<file path="config.mk">
export PLATFORM = ihp-sg13g2
export DESIGN_NAME = tt_um_dividend_rebuild
export DESIGN_NICKNAME = d
export VERILOG_FILES = /design/src/rtl/dividend_rebuild_pkg.sv /design/src/rtl/dividend_rebuild_datapath.sv /design/src/rtl/tt_um_dividend_rebuild.sv
export SDC_FILE = /design/constraint.sdc
export NUM_CORES = 1
export LEC_CHECK = 0
export BUFFER_PORTS_ARGS = -buffer_cell sg13g2_buf_2
export CAP_MARGIN = 20
export CORE_AREA = 20 20 118 121
export CTS_CLUSTER_DIAMETER = 50
export DETAILED_ROUTE_END_ITERATION = 8
export DIE_AREA = 0 0 138 141
export PLACE_DENSITY = 0.71
export SLEW_MARGIN = 15
export SYNTH_ARGS = -nofsm -noshare
export SYNTH_HDL_FRONTEND = slang
export SYNTH_SLANG_ARGS = --single-unit
</file>
<file path="constraint.sdc">
create_clock -name clk -period 3.5 [get_ports clk]
set_input_delay 0.525 -clock clk [delete_from_list [all_inputs] [get_ports clk]]
set_output_delay 0.525 -clock clk [all_outputs]
set_load 0.01 [all_outputs]
</file>
<file path="src/rtl/dividend_rebuild_pkg.sv">
// Shared types and constants for the dividend rebuild checker.
package dividend_rebuild_pkg;

  typedef enum logic [1:0] {
    IDLE = 2'd0,
    MUL  = 2'd1,
    ADD  = 2'd2
  } state_e;

  localparam int OPW  = 4;
  localparam int RESW = 8;

  // Bit positions within uio_in / uio_out
  localparam int START = 4;
  localparam int BUSY  = 5;
  localparam int DONE  = 6;
  localparam int ERR   = 7;

  localparam logic [RESW-1:0] UIO_OE = 8'b1110_0000;

endpackage

</file>
<file path="src/rtl/dividend_rebuild_datapath.sv">
// Shift-add multiplier plus final remainder add: acc = q*d, result = acc + r.
module dividend_rebuild_datapath
  import dividend_rebuild_pkg::*;
(
  input  logic            clk,
  input  logic            rst_n,
  input  logic            load_i,
  input  logic            step_i,
  input  logic            finish_i,
  input  logic [OPW-1:0]  q_i,
  input  logic [OPW-1:0]  r_i,
  input  logic [OPW-1:0]  d_i,
  output logic [RESW-1:0] result_o,
  output logic            r_ge_d_o,
  output logic            d_zero_o
);

  logic [OPW-1:0]  q_sh_q, q_sh_d;
  logic [RESW-1:0] d_sh_q, d_sh_d;
  logic [RESW-1:0] acc_q, acc_d;
  logic [OPW-1:0]  r_q, r_d;
  logic [OPW-1:0]  d_q, d_d;

  // Final sum; r is zero-extended explicitly before the add.
  assign result_o = acc_q + {{(RESW-OPW){1'b0}}, r_q};
  assign r_ge_d_o = (r_q >= d_q);
  assign d_zero_o = (d_q == '0);

  // Next-state for capture, one multiplier step, or folding r into acc.
  always_comb begin
    q_sh_d = q_sh_q;
    d_sh_d = d_sh_q;
    acc_d  = acc_q;
    r_d    = r_q;
    d_d    = d_q;
    if (load_i) begin
      q_sh_d = q_i;
      d_sh_d = {{(RESW-OPW){1'b0}}, d_i};
      acc_d  = '0;
      r_d    = r_i;
      d_d    = d_i;
    end else if (step_i) begin
      if (q_sh_q[0]) begin
        acc_d = acc_q + d_sh_q;
      end
      d_sh_d = d_sh_q << 1;
      q_sh_d = q_sh_q >> 1;
    end else if (finish_i) begin
      acc_d = result_o;
    end
  end

  // Datapath registers.
  always_ff @(posedge clk or negedge rst_n) begin
    if (!rst_n) begin
      q_sh_q <= '0;
      d_sh_q <= '0;
      acc_q  <= '0;
      r_q    <= '0;
      d_q    <= '0;
    end else begin
      q_sh_q <= q_sh_d;
      d_sh_q <= d_sh_d;
      acc_q  <= acc_d;
      r_q    <= r_d;
      d_q    <= d_d;
    end
  end

endmodule

</file>
<file path="src/rtl/tt_um_dividend_rebuild.sv">
// Rebuilds dividend = q*d + r from a divider result and flags illegal results.
//
// state | meaning
// IDLE  | waiting for start; done/err/uo_out hold the last result
// MUL   | four shift-add steps of q*d
// ADD   | add remainder, register result and flags
module tt_um_dividend_rebuild
  import dividend_rebuild_pkg::*;
(
  input  logic       clk,
  input  logic       rst_n,
  input  logic       ena,
  input  logic [7:0] ui_in,
  input  logic [7:0] uio_in,
  output logic [7:0] uo_out,
  output logic [7:0] uio_out,
  output logic [7:0] uio_oe
);

  state_e          state_q, state_d;
  logic [1:0]      cnt_q, cnt_d;
  logic            busy_q, busy_d;
  logic            done_q, done_d;
  logic            err_q, err_d;
  logic [RESW-1:0] res_q, res_d;

  logic            load, step, finish;
  logic [RESW-1:0] result;
  logic            r_ge_d, d_zero;
  logic            unused_uio;

  assign unused_uio = &{1'b0, uio_in[7:5]};

  dividend_rebuild_datapath u_dp (
    .clk      (clk),
    .rst_n    (rst_n),
    .load_i   (load),
    .step_i   (step),
    .finish_i (finish),
    .q_i      (ui_in[7:4]),
    .r_i      (ui_in[3:0]),
    .d_i      (uio_in[3:0]),
    .result_o (result),
    .r_ge_d_o (r_ge_d),
    .d_zero_o (d_zero)
  );

  assign uo_out  = res_q;
  assign uio_out = {err_q, done_q, busy_q, 5'b0_0000};
  assign uio_oe  = UIO_OE;

  // Next-state and datapath strobes; nothing moves while ena is low.
  always_comb begin
    state_d = state_q;
    cnt_d   = cnt_q;
    busy_d  = busy_q;
    done_d  = done_q;
    err_d   = err_q;
    res_d   = res_q;
    load    = 1'b0;
    step    = 1'b0;
    finish  = 1'b0;
    if (ena) begin
      case (state_q)
        IDLE: begin
          if (uio_in[START]) begin
            load    = 1'b1;
            cnt_d   = 2'd0;
            busy_d  = 1'b1;
            done_d  = 1'b0;
            err_d   = 1'b0;
            state_d = MUL;
          end
        end
        MUL: begin
          step  = 1'b1;
          cnt_d = cnt_q + 2'd1;
          if (cnt_q == 2'd3) begin
            state_d = ADD;
          end
        end
        ADD: begin
          finish  = 1'b1;
          busy_d  = 1'b0;
          done_d  = 1'b1;
          state_d = IDLE;
          if (d_zero) begin
            res_d = 8'hFF;
            err_d = 1'b1;
          end else begin
            res_d = result;
            err_d = r_ge_d;
          end
        end
        default: state_d = IDLE;
      endcase
    end
  end

  // State, counter and output/flag registers.
  always_ff @(posedge clk or negedge rst_n) begin
    if (!rst_n) begin
      state_q <= IDLE;
      cnt_q   <= '0;
      busy_q  <= 1'b0;
      done_q  <= 1'b0;
      err_q   <= 1'b0;
      res_q   <= '0;
    end else begin
      state_q <= state_d;
      cnt_q   <= cnt_d;
      busy_q  <= busy_d;
      done_q  <= done_d;
      err_q   <= err_d;
      res_q   <= res_d;
    end
  end

endmodule

</file>
<file path="ihp-sg13g2_excerpts/config.mk">
# Excerpt of ihp-sg13g2/config.mk
# The design's config.mk overrides what is set with ?=.
export DONT_USE_CELLS += \
sg13g2_lgcp_1 \
sg13g2_sighold \
sg13g2_slgcp_1 \
sg13g2_dfrbp_2
export MIN_ROUTING_LAYER    ?= Metal2
export MAX_ROUTING_LAYER    ?= Metal5
</file>
<file path="ihp-sg13g2_excerpts/tech.lef">
# Excerpt of ihp-sg13g2/lef/sg13g2_tech.lef
LAYER Metal1
  TYPE ROUTING ;
  DIRECTION HORIZONTAL ;
  PITCH 0.42 ;
  WIDTH 0.16 ;
END Metal1
LAYER Metal2
  TYPE ROUTING ;
  DIRECTION VERTICAL ;
  PITCH 0.48 ;
  WIDTH 0.20 ;
END Metal2
LAYER Metal3
  TYPE ROUTING ;
  DIRECTION HORIZONTAL ;
  PITCH 0.42 ;
  WIDTH 0.20 ;
END Metal3
LAYER Metal4
  TYPE ROUTING ;
  DIRECTION VERTICAL ;
  PITCH 0.48 ;
  WIDTH 0.20 ;
END Metal4
LAYER Metal5
  TYPE ROUTING ;
  DIRECTION HORIZONTAL ;
  PITCH 0.42 ;
  WIDTH 0.20 ;
END Metal5
# Excerpt of ihp-sg13g2/lef/sg13g2_stdcell.lef
SITE CoreSite
  CLASS CORE ;
  SIZE 0.48 BY 3.78 ;
END CoreSite
</file>
<file path="ihp-sg13g2_excerpts/setRC.tcl">
# Excerpt of ihp-sg13g2/setRC.tcl
# kohm/um and pF/um, for estimates until the routed wires are extracted.
set_layer_rc -layer Metal2 -resistance 2.53519E-03 -capacitance 1.69121E-04
set_layer_rc -layer Metal3 -resistance 1.54329E-03 -capacitance 1.82832E-04
set_layer_rc -layer Metal4 -resistance 6.31424E-04 -capacitance 1.66454E-04
set_layer_rc -layer Metal5 -resistance 6.84051E-04 -capacitance 8.57431E-05
set_wire_rc -signal -resistance 2.07259E-03 -capacitance 1.73072E-04
set_wire_rc -clock -resistance 2.48603E-03 -capacitance 1.44812E-04
</file>
<file path="ihp-sg13g2_excerpts/cells.lib">
/* Parts of the Liberty data used for synthesis and timing (excerpt, values as in the source).
   Cells: for some kinds of gate, the type with the most instances after synthesis of run 1. It also
   covers part of the worst setup path after synthesis of run 1. Some of that path's arcs have their
   delay table, in full. The other tables are samples, cut to their first index points. Everything
   else is left out. */
/* ihp-sg13g2/lib/sg13g2_stdcell_typ_1p20V_25C.lib */
library (sg13g2_stdcell_typ_1p20V_25C) {
  delay_model : table_lookup;
  capacitive_load_unit (1,pf);
  leakage_power_unit : "1pW";
  time_unit : "1ns";
  voltage_unit : "1V";
  nom_temperature : 25;
  nom_voltage : 1.2;
  operating_conditions (sg13g2_stdcell_typ_1p20V_25C) {
    process : 1;
    temperature : 25;
    voltage : 1.2;
  }
  power_lut_template (POWER_7x7ds1) {
    variable_1 : input_transition_time;
    variable_2 : total_output_net_capacitance;
  }
  lu_table_template (TIMING_DELAY_7x7ds1) {
    variable_1 : input_net_transition;
    variable_2 : total_output_net_capacitance;
  }
  power_lut_template (passive_POWER_7x1ds1) {
    variable_1 : input_transition_time;
  }
  cell (sg13g2_a22oi_1) {
    area : 10.8486;
    cell_leakage_power : 138.865;
    pin (Y) {
      direction : "output";
      function : "!((A1*A2)+(B1*B2))";
      internal_power () {
        related_pin : "B2";
        rise_power (POWER_7x7ds1) {
          index_1 ("0.0186, 0.0966");
          index_2 ("0.001, 0.0234, 0.039");
          values ( \
            "0.00281697, 0.00308297, 0.00307013", \
            "0.0025287, 0.00283682, 0.00290259" \
          );
        }
      }
    }
    pin (A1) {
      direction : "input";
      capacitance : 0.00310361;
      rise_capacitance : 0.00308057;
      fall_capacitance : 0.00312665;
    }
    pin (A2) {
      direction : "input";
      capacitance : 0.00309569;
      rise_capacitance : 0.00314706;
      fall_capacitance : 0.00304433;
    }
    pin (B1) {
      direction : "input";
      capacitance : 0.00303787;
      rise_capacitance : 0.00317505;
      fall_capacitance : 0.0029007;
    }
    pin (B2) {
      direction : "input";
      capacitance : 0.00301539;
      rise_capacitance : 0.00307879;
      fall_capacitance : 0.002952;
    }
  }
  cell (sg13g2_and2_1) {
    area : 9.072;
    pin (X) {
      direction : "output";
      function : "(A*B)";
      timing () {
        related_pin : "B";
        timing_sense : positive_unate;
        timing_type : combinational;
        cell_rise (TIMING_DELAY_7x7ds1) {
          index_1 ("0.0186, 0.0966, 0.174, 0.3294, 0.6408, 1.263, 2.5074");
          index_2 ("0.001, 0.0234, 0.039, 0.0648, 0.108, 0.18, 0.3");
          values ( \
            "0.0708644, 0.139707, 0.183297, 0.254913, 0.374553, 0.573992, 0.906072", \
            "0.101782, 0.171414, 0.21506, 0.286705, 0.406499, 0.60576, 0.938076", \
            "0.12286, 0.19369, 0.237393, 0.309169, 0.428788, 0.628273, 0.960245", \
            "0.153264, 0.226618, 0.270243, 0.341977, 0.461873, 0.661303, 0.993491", \
            "0.194895, 0.275986, 0.319144, 0.390797, 0.510158, 0.709518, 1.04161", \
            "0.249501, 0.343695, 0.388548, 0.460117, 0.57928, 0.778562, 1.11102", \
            "0.321032, 0.436225, 0.485923, 0.559083, 0.679413, 0.879465, 1.2122" \
          );
        }
      }
    }
    pin (A) {
      direction : "input";
      capacitance : 0.00254256;
      rise_capacitance : 0.00254437;
      fall_capacitance : 0.00254074;
    }
    pin (B) {
      direction : "input";
      capacitance : 0.00253612;
      rise_capacitance : 0.0025895;
      fall_capacitance : 0.00248274;
    }
  }
  cell (sg13g2_buf_1) {
    area : 7.2576;
    pin (X) {
      direction : "output";
      function : "A";
      timing () {
        related_pin : "A";
        timing_sense : positive_unate;
        timing_type : combinational;
        cell_rise (TIMING_DELAY_7x7ds1) {
          index_1 ("0.0186, 0.0966, 0.174, 0.3294, 0.6408, 1.263, 2.5074");
          index_2 ("0.001, 0.0234, 0.039, 0.0648, 0.108, 0.18, 0.3");
          values ( \
            "0.0497009, 0.115315, 0.158891, 0.230819, 0.350969, 0.551218, 0.884669", \
            "0.0829743, 0.149228, 0.192875, 0.26469, 0.385024, 0.585176, 0.91895", \
            "0.103788, 0.170779, 0.214343, 0.286279, 0.406452, 0.606907, 0.940268", \
            "0.132908, 0.202704, 0.246186, 0.317797, 0.437829, 0.63809, 0.971759", \
            "0.172056, 0.249008, 0.292117, 0.363637, 0.483223, 0.683356, 1.01661", \
            "0.224761, 0.315172, 0.358203, 0.429152, 0.5489, 0.747993, 1.08054", \
            "0.295565, 0.406667, 0.45348, 0.525325, 0.64542, 0.845755, 1.1786" \
          );
        }
      }
    }
    pin (A) {
      direction : "input";
      capacitance : 0.00226339;
      rise_capacitance : 0.00229273;
      fall_capacitance : 0.00223405;
    }
  }
  cell (sg13g2_dfrbpq_1) {
    area : 48.9888;
    cell_leakage_power : 510.516;
    pin (Q) {
      direction : "output";
      function : "IQ";
    }
    pin (CLK) {
      direction : "input";
      capacitance : 0.00276968;
      rise_capacitance : 0.00296935;
      fall_capacitance : 0.00253673;
      internal_power () {
        rise_power (passive_POWER_7x1ds1) {
          index_1 ("0.0186, 0.0966");
          values ( \
            "0.0110468, 0.0106605" \
          );
        }
      }
    }
    pin (D) {
      direction : "input";
      capacitance : 0.00141962;
      rise_capacitance : 0.00140953;
      fall_capacitance : 0.00142972;
    }
    pin (RESET_B) {
      direction : "input";
      capacitance : 0.00508666;
      rise_capacitance : 0.00509659;
      fall_capacitance : 0.00507838;
    }
    ff (IQ,IQN) {
      clear : "RESET_B'";
      clocked_on : "CLK";
      next_state : "D";
    }
  }
  cell (sg13g2_inv_1) {
    area : 5.4432;
    cell_leakage_power : 63.0032;
    pin (Y) {
      direction : "output";
      function : "!(A)";
    }
    pin (A) {
      direction : "input";
      capacitance : 0.00286745;
      rise_capacitance : 0.0029192;
      fall_capacitance : 0.00281571;
    }
  }
  cell (sg13g2_nor2b_1) {
    area : 9.072;
    pin (Y) {
      direction : "output";
      function : "!(A+!B_N)";
      timing () {
        related_pin : "B_N";
        timing_sense : positive_unate;
        timing_type : combinational;
        cell_rise (TIMING_DELAY_7x7ds1) {
          index_1 ("0.0186, 0.0966, 0.174, 0.3294, 0.6408, 1.263, 2.5074");
          index_2 ("0.001, 0.0234, 0.039, 0.0648, 0.108, 0.18, 0.3");
          values ( \
            "0.0718906, 0.203199, 0.292994, 0.441362, 0.689935, 1.10338, 1.79305", \
            "0.105429, 0.236985, 0.327056, 0.475574, 0.724119, 1.13847, 1.82787", \
            "0.126989, 0.258726, 0.348764, 0.49739, 0.746092, 1.15988, 1.85035", \
            "0.15766, 0.290193, 0.380441, 0.529099, 0.777586, 1.19165, 1.88131", \
            "0.199678, 0.335331, 0.425212, 0.574097, 0.822785, 1.23694, 1.92687", \
            "0.257633, 0.399417, 0.489182, 0.638048, 0.887326, 1.3009, 1.99071", \
            "0.33249, 0.488753, 0.578974, 0.728364, 0.977157, 1.39116, 2.08124" \
          );
        }
      }
    }
    pin (A) {
      direction : "input";
      capacitance : 0.00292348;
      rise_capacitance : 0.00299738;
      fall_capacitance : 0.00284958;
    }
    pin (B_N) {
      direction : "input";
      capacitance : 0.00226593;
      rise_capacitance : 0.00229613;
      fall_capacitance : 0.00223574;
    }
  }
  cell (sg13g2_o21ai_1) {
    area : 9.072;
    cell_leakage_power : 126.64;
    pin (Y) {
      direction : "output";
      function : "!((A1+A2)*B1)";
    }
    pin (A1) {
      direction : "input";
      capacitance : 0.00337155;
      rise_capacitance : 0.00346418;
      fall_capacitance : 0.00327892;
    }
    pin (A2) {
      direction : "input";
      capacitance : 0.0033406;
      rise_capacitance : 0.00352754;
      fall_capacitance : 0.00315366;
    }
    pin (B1) {
      direction : "input";
      capacitance : 0.00320963;
      rise_capacitance : 0.00329962;
      fall_capacitance : 0.00311964;
    }
  }
}
</file>
; ---- Word level (Yosys, flattened, before mapping)
; Index checks and enable logic that the tools add are counted.
[totals]
output_inout_bits = 24
elab_cells = 59
in_bits = 19
reg_bits = 43
[classes]
muxes = 27
n_eq_ne = 6
magnitude_cmp = 1
addsub = 3
n_reduce_logical = 11
[op_table]
columns = operator, n
row1 = $mux 8, 7
row2 = $mux 1, 10
row3 = $reduce_and 3->1, 3
row4 = $add 8x4->8, 1
row5 = $add 8x8->8, 1
row6 = $mux 4, 2
row7 = $pmux 2 s2, 2
row8 = $mux 2, 3
row9 = $pmux 1 s2, 3
row10 = $reduce_bool 2->1, 3
row11 = $eq 2x2->1 const B, 2
row12 = $ge 4x4->1, 1
row13 = $logic_not 4->1, 1
row14 = $ne 2x2->1 const B, 2
row15 = $reduce_and 2->1, 2
row16 = $ne 3x2->1 const B, 1
row17 = $reduce_bool 3->1, 1
row18 = $add 2x1->2 const B, 1
row19 = $eq 2x1->1 const B, 1
row20 = $logic_not 2->1, 1

; ---- Logic depth before layout (Yosys ltp)
; Gate-level depths: netlist of run 1.
[depth]
ltp_word = 6
depth_mapped = 9

; ---- Cells and area by module
; From an unflattened synthesis of run 1, not the netlist that was laid out.
[unflattened]
hier_cells = 325
area_unflattened_um2 = 4860.7
[by_module_without_submodules]
columns = module, cells_per_inst, instances, seq_area_each_um2, area_each_um2
row1 = dividend_rebuild_datapath, 233, 1, 1371.7, 3478.1
row2 = tt_um_dividend_rebuild, 92, 1, 734.8, 1382.6

; ---- Least setup slack after synthesis of run 1
; OpenSTA, ideal clock, no wires.
[synth_timing]
path_kind = in2reg
startpoint = input ena
endpoint = register state_q[1]
setup_slack_ps = 2007
t_arrival_ps = 1366
setup_time_ps = 127
stages = 7
path_buffers = 3
cell_sequence = nor2b_1 > and2_1 > buf_1 > buf_1 > buf_1 > nand3_1 > o21ai_1
[synth_between]
elab_chain_len = 1
[synth_rtl]
columns = element, line
row1 = from (decl), tt_um_dividend_rebuild.sv:12  ; input logic ena,
row2 = $reduce_and 3->1 (no line), -
row3 = to (signal assigned), tt_um_dividend_rebuild.sv:110  ; state_q <= state_d;
row4 = to (decl), tt_um_dividend_rebuild.sv:20  ; state_e state_q, state_d;
; No other way between the ends.
; A chain may end at the register's enable or synchronous reset.

; ---- Worst setup path in the final report of run 1
[layout_timing]
startpoint = input ena
endpoint = register u_dp.acc_q[4]
[layout_between]
elab_chain_len = 3
word_cells_on_any_way = 8
[layout_rtl]
columns = element, line
row1 = $mux 1, tt_um_dividend_rebuild.sv:63  ; if (ena) begin
row2 = $ne 3x2->1 (no line) (tied with other cells), -
row3 = $reduce_and 2->1 (no line) / $mux 8 (equally long branches), -
row4 = to (signal assigned), dividend_rebuild_datapath.sv:58  ; acc_q <= '0;
row5 = to (signal assigned), dividend_rebuild_datapath.sv:64  ; acc_q <= acc_d;
row6 = to (decl), dividend_rebuild_datapath.sv:20  ; logic [RESW-1:0] acc_q, acc_d;
; Parallel ways exist; a longest one is shown, timed or not.

; ---- The excerpt's cells in the synthesized netlist of run 1
[synth_cells_by_type]
columns = cell_type, n, area_um2
row1 = dfrbpq_1, 43, 2106.5
row2 = inv_1, 37, 201.4
row3 = o21ai_1, 33, 299.4
row4 = a22oi_1, 28, 303.8
row5 = buf_1, 27, 196.0
row6 = nor2b_1, 8, 72.6
row7 = and2_1, 6, 54.4
row8 = types not in the excerpt (26), 133, 1427.9
row9 = total, 315, 4661.9

; ---- Slew, load and delay along the worst setup path after synthesis of run 1
; OpenSTA, ideal clock, no wires.
[synth_path_start]
path_kind = in2reg
input_arrival_ns = 0.5250
[synth_arcs]
columns = cell_type, pins, edge_in_out, in_slew_ns, output_load_pF, arc_delay_ns, t_out_ns
row1 = nor2b_1, B_N to Y, rise to rise, 0.0000, 0.0088, 0.1095, 0.6345
row2 = and2_1, B to X, rise to rise, 0.0978, 0.0023, 0.1061, 0.7406
row3 = buf_1, A to X, rise to rise, 0.0264, 0.0257, 0.1251, 0.8657
row4 = buf_1, A to X, rise to rise, 0.1129, 0.0300, 0.1723, 1.0381
row5 = buf_1, A to X, rise to rise, 0.1308, 0.0316, 0.1816, 1.2196
row6 = nand3_1, C to Y, rise to fall, 0.1371, 0.0031, 0.1056, 1.3252
row7 = o21ai_1, B1 to Y, fall to rise, 0.0612, 0.0014, 0.0408, 1.3661
[synth_path_end]
t_arrival_ns = 1.3661
t_required_ns = 3.3734
setup_slack_ns = 2.0074

==> qor.tcl, run 1 <==
set qor(power_mw) 1.91
set qor(wl_per_cell_um) 23.9
set qor(cts_max_level) 3
set qor(path_class) {in2reg}
set qor(timing.hold.worst_endpoint) {uo_out[2]}
set qor(drtIter0Drc) 105
set qor(nets) 370
set qor(number_of_global_route_vias_before_repair) 2110
set qor(crit_slowest_cell) {sg13g2_and2_1}
set qor(critical_path.reg2reg.endpoint) {u_dp.acc_q[6]}
set qor(power.static_leakage_nw) 300
set qor(drt-vias-per-instance) 5.98
set qor(syn-instance-count) 315
set qor(cts-resized-gates) 0
set qor(boundaryPins) 43
set qor(max-clock-path-buffers) 2
set qor(cts_tree) {done}
set qor(critical_path_peak_fanout) 8
set qor(number_of_i_o_port_buffers) 26
set qor(crit_path_cell_trace) {buf_2 > nor2b_1 > and2_1 > buf_1 > buf_1 > nand2_1 > nor3_1 > o21ai_1 > o21ai_1}
set qor(syn_area_per_cell_um2) 14.8
set qor(core_area_mm2) 0.00958
set qor(placedCellCount) 340
set qor(die_h_um) 141
set qor(cts_inserted_buffers) 9
set qor(fanout_violations) 0
set qor(vdd_drop_max_mv) 5.25
set qor(tightest_slew_ns) 0.312
set qor(final_cell_mix) {43 x sg13g2_dfrbpq_1, 42 x sg13g2_inv_1, 33 x sg13g2_o21ai_1}
set qor(register_to_register_path_setup_slack_ns) 2.00
set qor(mappedNetlistArea_mm2) 0.00466
set qor(grt_setup_unrepaired) {no}
set qor(critPathRequiredTime_ns) 3.60
set qor(synth_sequential_area_ratio_pct) 45.2
set qor(clock_tree.root_cell) {sg13g2_buf_4}
set qor(die-width_um) 138
set qor(remaining_routing_drc_violations) 0
set qor(netlist_top_cells_area) {sg13g2_dfrbpq_1 45%, sg13g2_a22oi_1 6.5%, sg13g2_o21ai_1 6.4%}
set qor(clk_pin_slew_worst_paths_ns) 0.04
set qor(drt_first_pass_iters) 4
set qor(final-instance-count-excl-fill) 354
set qor(initial_core_util_pct) 48.7
set qor(final_max_slew_viol_count) 0
set qor(crit_arrival_ns) 1.74
set qor(globalplace.congestion) 0.504
set qor(hold_viol_final) 0
set qor(timing.slew.headroom_pct) 87.6
set qor(crit-reg2reg-launch) {u_dp.acc_q[2]}
set qor(final_common_cell) {sg13g2_dfrbpq_1}
set qor(postLayoutCoreUtil_pct) 52.4
set qor(post-synth-top-area-cell) {sg13g2_dfrbpq_1}
set qor(status) {finished clean}
set qor(track_usage_pct) 6.24
set qor(synth.distinct_cells) 33
set qor(seqCellArea_mm2) 0.00211
set qor(max_cap_violations) 0
set qor(cts.hold.buffers_added) 0
set qor(synthesis.yosys.warnings) 1
set qor(achievable-frequency_mhz) 610
set qor(timing.reg2reg.worst_path_depth) 8
set qor(fin_tns_setup_ns) 0
set qor(num_vias) 2116
set qor(synth_top_area_share_pct) 45.2
set qor(first_pass_grt_wire_length_um) 13500
set qor(flip_flop_and_latch_count_after_synthesis) 43
set qor(floorplan.tapcells) 0
set qor(hold_path_startpoint) {uo_out[2]}
set qor(final_min_period_over_clock_period_pct) 46.9
set qor(cellPowerDensity_mw_per_mm2) 380
set qor(finalCriticalPeriod_ns) 1.64
set qor(n_antenna_cell) 0
set qor(finClkSkew_ns) 0.00714
set qor(whs_ns) 0.298
set qor(post-cts-setup-buffers) 0
set qor(detail-route-antenna-nets) 0
set qor(timing.hold.worst.class) {reg2reg}
set qor(routed_wl_um) 8450
set qor(placement_rows) 26
set qor(critPathMaxStageDelay_ns) 0.22
set qor(number_of_endpoints_failing_setup_at_the_final_stage) 0
set qor(clock_insertion_delay_at_the_later_pin_of_the_skew_report_ns) 0.23
set qor(endpoint_kind) {register}
set qor(multi_input_comb_area_mm2) 0.00209
set qor(globalRoute.totalOverflow) 0
set qor(num-fill-cells) 568
set qor(min_path_cells) 2
set qor(post_dp_hpwl_um) 6550
set qor(area_overhead_vs_synth_pct) 7.70
set qor(start_kind) {input pin}
set qor(final_layout_size_suffix_gt1_share_pct) 11.0
set qor(grt_max_degree) 9
set qor(die_area_mm2) 0.0195
set qor(antenna_found_initial) 0
set qor(cts.sinks) 43
[report_power, final]
part | internal, mW | switching (mW)
combinational | 0.286 | 0.345
sequential | 0.942 | 0.128
clock | 0.0988 | 0.112
total | 1.33 | 0.584
[kinds of logic after synthesis]
kind of cell | Yosys count | synth area share, %
AND/OR/NAND/NOR | 94 | 18.6
buffers and inverters | 68 | 9.73
AO/OA/AOI/OAI | 84 | 18.1
XOR/XNOR | 16 | 4.98
flip-flops | 43 | 45.2
other | 2 | 0.311
multiplexers | 8 | 3.11
[cell type report]
| cell class | instances | share of cell area, % |
|---|---|---|
| Clock inverter | 5 | 0.542 |
| Inverter | 37 | 4.01 |
| Clock buffer | 9 | 2.60 |
| Tie cell | 13 | 1.88 |
| Multi-Input combinational cell | 202 | 41.6 |
| Sequential cell | 43 | 41.9 |
| Timing Repair Buffer | 45 | 7.44 |
[through the flow]
stage	setup WS (ns)	cell area, µm²
floorplan	2.01	4740
global placement	1.65	4860
detailed placement	1.63	4860
CTS	1.87	5020
global route	1.73	5020
finish	1.86	5020
[worst max-delay path, delay by kind of cell]
kind / cells / cell delay (ns)
buffers and inverters: 3 / 0.45
AND/OR/NAND/NOR: 4 / 0.60
AO/OA/AOI/OAI: 2 / 0.15
[layer usage]
metal | vias to the layer above | track usage, % | routed length, µm
Metal5 | - | 0 | 0
Metal4 | 0 | 0 | 150
Metal3 | 20 | 9.65 | 3880
Metal2 | 945 | 16.2 | 4430
Metal1 | 1151 | - | -
[how the worst max path moves through the flow]
stage | start | cells after the start | end
floorplan | ena | 7 | state_q[1]
global placement | ena | 9 | u_dp.acc_q[7]
detailed placement | ena | 9 | u_dp.acc_q[4]
CTS | ena | 9 | u_dp.acc_q[4]
global route | ena | 9 | u_dp.acc_q[4]
finish | ena | 9 | u_dp.acc_q[4]
[state kept, by name, summed over array words and instances, names as in the netlist]
name,flops
u_dp.acc_q,8
u_dp.d_sh_q,8
uo_out,8
u_dp.d_q,4
u_dp.q_sh_q,4
u_dp.r_q,4
cnt_q,2
state_q,2
busy_q,1
done_q,1
err_q,1
[synth_stat cells, drive strengths merged]
master	number
a21o	6
a21oi	15
a221oi	2
a22oi	28
and2	6
and3	3
and4	3
buf	31
dfrbpq	43
inv	37
mux2	8
nand2	24
nand2b	7
nand3	9
nand3b	4
nand4	3
nor2	15
nor2b	8
nor3	3
nor4	2
o21ai	33
or2	5
or3	2
tiehi	1
tielo	1
xnor2	11
xor2	5
(Power assumes the default switching activity.)
==> run 2: changes to the inputs <==
- ABC_AREA: unset -> 1
- CORE_AREA: 20 20 118 121 -> 20 20 113 116
- DIE_AREA: 0 0 138 141 -> 0 0 133 136
- PLACE_DENSITY: 0.71 -> 0.75
- clock period: 3.5 -> 1.37 ns (I/O delays scaled with it)
==> qor.tcl, run 2 <==
set qor(hold_viol_final) 0 ;# unchanged
set qor(boundaryPins) 43 ;# unchanged
set qor(clock_insertion_delay_at_the_later_pin_of_the_skew_report_ns) 0.23 ;# about the same
set qor(synth_top_area_share_pct) 50.7 ;# was 45.2%
set qor(post-synth-top-area-cell) {sg13g2_dfrbpq_1} ;# unchanged
set qor(synth.distinct_cells) 25 ;# was 33
set qor(n_antenna_cell) 0 ;# unchanged
set qor(path_class) {reg2reg} ;# was in2reg
set qor(die_h_um) 136 ;# was 141 µm
set qor(cp_common_cell) {sg13g2_nand2_2}
set qor(final_common_cell) {sg13g2_inv_1} ;# was sg13g2_dfrbpq_1
set qor(post_synth_most_frequent_cells) {48 x sg13g2_nand2_1, 44 x sg13g2_inv_1, 43 x sg13g2_dfrbpq_1} ;# was 43 x sg13g2_dfrbpq_1, 37 x sg13g2_inv_1, 33 x sg13g2_o21ai_1
set qor(p_clk_share_pct) 10.1 ;# was 11.0%
set qor(mappedNetlistArea_mm2) 0.00415 ;# was 0.00466 mm²
set qor(routed_wl_um) 7120 ;# was 8450 µm
set qor(endpoint_kind) {register} ;# unchanged
set qor(nets) 360 ;# was 370
set qor(timing.final.ws_setup_ns) 0.0417 ;# was 1.86 ns
set qor(crit_slowest_cell) {sg13g2_dfrbpq_2} ;# was sg13g2_and2_1
set qor(synthesis.yosys.warnings) 1 ;# unchanged
set qor(final_max_slew_viol_count) 0 ;# unchanged
set qor(max-clock-path-buffers) 2 ;# unchanged
set qor(power.net_switching_mw) 1.64 ;# was 584 µW
set qor(final-instance-count-excl-fill) 344 ;# was 354
set qor(clk_pin_slew_worst_paths_ns) 0.04 ;# about the same
set qor(cts.hold.buffers_added) 0 ;# unchanged
set qor(globalRoute.totalOverflow) 0 ;# unchanged
set qor(routed-wl-metal4_um) 69 ;# was 150 µm
set qor(max_cap_violations) 0 ;# unchanged
set qor(cts_max_level) 3 ;# unchanged
set qor(floorplan.tapcells) 0 ;# unchanged
set qor(globalplace.congestion) 0.513 ;# was 0.504
set qor(cellInternalPower_mw) 3.54 ;# was 1.33 mW
set qor(tightest_slew_ns) 0.320 ;# was 0.312 ns
set qor(initial_core_util_pct) 49.4 ;# was 48.7%
set qor(fanout_violations) 0 ;# unchanged
set qor(syn_area_per_cell_um2) 14.7 ;# was 14.8 µm²
set qor(power.static_leakage_nw) 246 ;# was 300 nW
set qor(placement_rows) 24 ;# was 26
set qor(finalCriticalPeriod_ns) 1.33
set qor(post_dp_hpwl_um) 5640 ;# was 6550 µm
set qor(area_overhead_vs_synth_pct) 14.3 ;# was 7.70%
set qor(power_mw) 5.19 ;# was 1.91 mW
set qor(vdd_drop_max_mv) 12.3 ;# was 5.25 mV
set qor(number_of_endpoints_failing_setup_at_the_final_stage) 0 ;# unchanged
set qor(number_of_i_o_port_buffers) 26 ;# unchanged
set qor(grt_max_degree) 9 ;# unchanged
set qor(cts.sinks) 43 ;# unchanged
set qor(grt_setup_unrepaired) {yes} ;# was no
set qor(critPathMaxStageDelay_ns) 0.21 ;# was 0.22 ns
set qor(postLayoutCoreUtil_pct) 56.5 ;# was 52.4%
set qor(design_area_mm2) 0.00475 ;# was 0.00502 mm²
set qor(timing.slew.headroom_pct) 87.2 ;# was 87.6%
set qor(first_pass_grt_wire_length_um) 11200 ;# was 13,500 µm
set qor(final_min_period_over_clock_period_pct) 97.0
set qor(syn-instance-count) 282 ;# was 315
set qor(timing.hold.worst.class) {in2reg} ;# was reg2reg
set qor(achievable-frequency_mhz) 753
set qor(netlist_top_cells_area) {sg13g2_dfrbpq_1 51%, sg13g2_nand2_1 8.4%, sg13g2_o21ai_1 7.6%} ;# was sg13g2_dfrbpq_1 45%, sg13g2_a22oi_1 6.5%, sg13g2_o21ai_1 6.4%
set qor(final_cell_mix) {48 x sg13g2_inv_1, 41 x sg13g2_nand2_1, 37 x sg13g2_dfrbpq_1} ;# was 43 x sg13g2_dfrbpq_1, 42 x sg13g2_inv_1, 33 x sg13g2_o21ai_1
set qor(drt_first_pass_iters) 4 ;# unchanged
set qor(track_usage_pct) 5.64 ;# was 6.24%
set qor(finClkSkew_ns) 0.00702 ;# was 0.00714 ns
set qor(cpLargestDelayFamily) {simple AND/OR/NAND/NOR gates} ;# unchanged
set qor(drtIter0Drc) 102 ;# was 105
set qor(die_area_mm2) 0.0181 ;# was 0.0195 mm²
set qor(final_layout_size_suffix_gt1_share_pct) 19.2 ;# was 11.0%
set qor(detail-route-antenna-nets) 0 ;# unchanged
set qor(remaining_routing_drc_violations) 0 ;# unchanged
set qor(clock_tree.root_cell) {sg13g2_buf_4} ;# unchanged
set qor(cts_inserted_buffers) 9 ;# unchanged
set qor(crit_path_cell_trace) {xor2_1 > nand2b_1 > o21ai_1 > nand2_1 > nand2_2 > nand2_2 > nand2_2 > nand2_1 > o21ai_1 > nand2_2 > a21oi_2 > nand2_2 > o21ai_1} ;# was buf_2 > nor2b_1 > and2_1 > buf_1 > buf_1 > nand2_1 > nor3_1 > o21ai_1 > o21ai_1
set qor(metal2Wirelength_um) 3780 ;# was 4430 µm
set qor(number_of_global_route_vias_before_repair) 1850 ;# was 2,110
set qor(status) {finished clean} ;# unchanged
set qor(postSynth.topFlopCell) {sg13g2_dfrbpq_1} ;# unchanged
set qor(placement.cell_area_mm2) 0.00447 ;# was 0.00486 mm²
set qor(crit_arrival_ns) 1.43 ;# was 1.74 ns
set qor(drt-vias-per-instance) 5.39 ;# was 5.98
set qor(flip_flop_and_latch_count_after_synthesis) 43 ;# unchanged
set qor(core_area_mm2) 0.00840 ;# was 0.00958 mm²
set qor(wl_per_cell_um) 20.7 ;# was 23.9 µm
set qor(cts_tree) {done} ;# unchanged
set qor(num_vias) 1855 ;# was 2,116
set qor(detailroute.wirelength.metal3_um) 3270 ;# was 3880 µm
set qor(die-width_um) 133 ;# was 138 µm
set qor(detailedPlace.worstSlack_ns) -0.0178 ;# was 1.63 ns
set qor(critical_path_peak_fanout) 3 ;# was 8
set qor(critPathRequiredTime_ns) 1.47 ;# was 3.60 ns
set qor(yosysMostFrequentCell) {sg13g2_nand2_1} ;# was sg13g2_dfrbpq_1
set qor(switching_share_pct) 31.7 ;# was 30.6%
set qor(start_kind) {register} ;# was input pin
set qor(share_comb_of_total_power_pct) 36.6 ;# was 33.0%
set qor(synth_sequential_area_ratio_pct) 50.7 ;# was 45.2%
set qor(placedCellCount) 320 ;# was 340
set qor(cellPowerDensity_mw_per_mm2) 1090 ;# was 380 mW/mm²
set qor(timing.critical_path.buf_inv) 0 ;# was 3
set qor(power.sequential.fraction_pct) 53.3 ;# was 56.0%
set qor(antenna_found_initial) 0 ;# unchanged
[run 2: cell type report]
class | count | area, µm²
Clock buffer | 9 | 131
Multi-Input combinational cell | 167 | 1620
Inverter | 49 | 281
Clock inverter | 5 | 27.2
Fill cell | 490 | 3650
Tie cell | 13 | 94.3
Timing Repair Buffer | 58 | 475
Sequential cell | 43 | 2120
[run 2: power by group through the flow]
stage	Sequential (mW)	Clock, mW	Combinational [mW]
after global placement	2.75	0	1.71
after detailed placement	2.77	0	1.77
final	2.76	0.525	1.90
after global routing	2.81	0.585	2.14
after floorplan	2.72	0	1.32
after CTS	2.76	0.541	1.78
[run 2: tightest hold or removal path: cells and delay by family]
family,cells,cell delay [ns]
compound gates,1,0.03
buf+inv,1,0.06
simple gates,1,0.06
[run 2: logic make-up (layout without fill, tap and decap cells)]
group           Yosys count  count (layout)  synth area share, %
other cells               2              13                0.349
buf+inv                  70             121                 10.7
xor+xnor                 19              19                 6.64
flops                    43              43                 50.7
mux                       3               3                 1.31
compound gates           65              65                 15.1
simple gates             80              80                 15.1
[run 2: final timing paths]
path	startpoint	depth (start not counted)	endpoint	slack, ns
worst max-delay path	u_dp.acc_q[1]	13	u_dp.acc_q[6]	0.04
worst min-delay path	ui_in[3]	3	u_dp.r_q[3]	0.15
worst max register to register	u_dp.acc_q[1]	13	u_dp.acc_q[6]	0.04
worst min register to register	uo_out[5]	2	uo_out[5]	0.30
max in group asynchronous	rst_n	3	cnt_q[0]	0.72
min in group asynchronous	rst_n	1	u_dp.acc_q[5]	0.22
[run 2: routing by layer]
metal   vias to the layer above  global-route usage [%]  part of all wire [%]
Metal5                        -                       0                     0
Metal4                        0                       0                  0.97
Metal3                       15                    8.97                    46
Metal2                      809                    14.3                    53
Metal1                     1031                       -                     -
[run 2: what timing repair did]
| action | 4_1_cts | 5_1_grt |
|---|---|---|
| pin swaps | 2 | 9 |
| setup buffers | 1 | 9 |
| resized for setup | 3 | 13 |
| setup endpoints to repair | 3 | 6 |
[run 2: stage by stage]
step	hold slack [ns]	setup TNS, ns
6_report	0.153	0
4_1_cts	0.142	-0.00257
3_3_place_gp	0.284	0
5_1_grt	0.132	-0.313
2_1_floorplan	0.269	0
3_5_place_dp	0.287	-0.0269
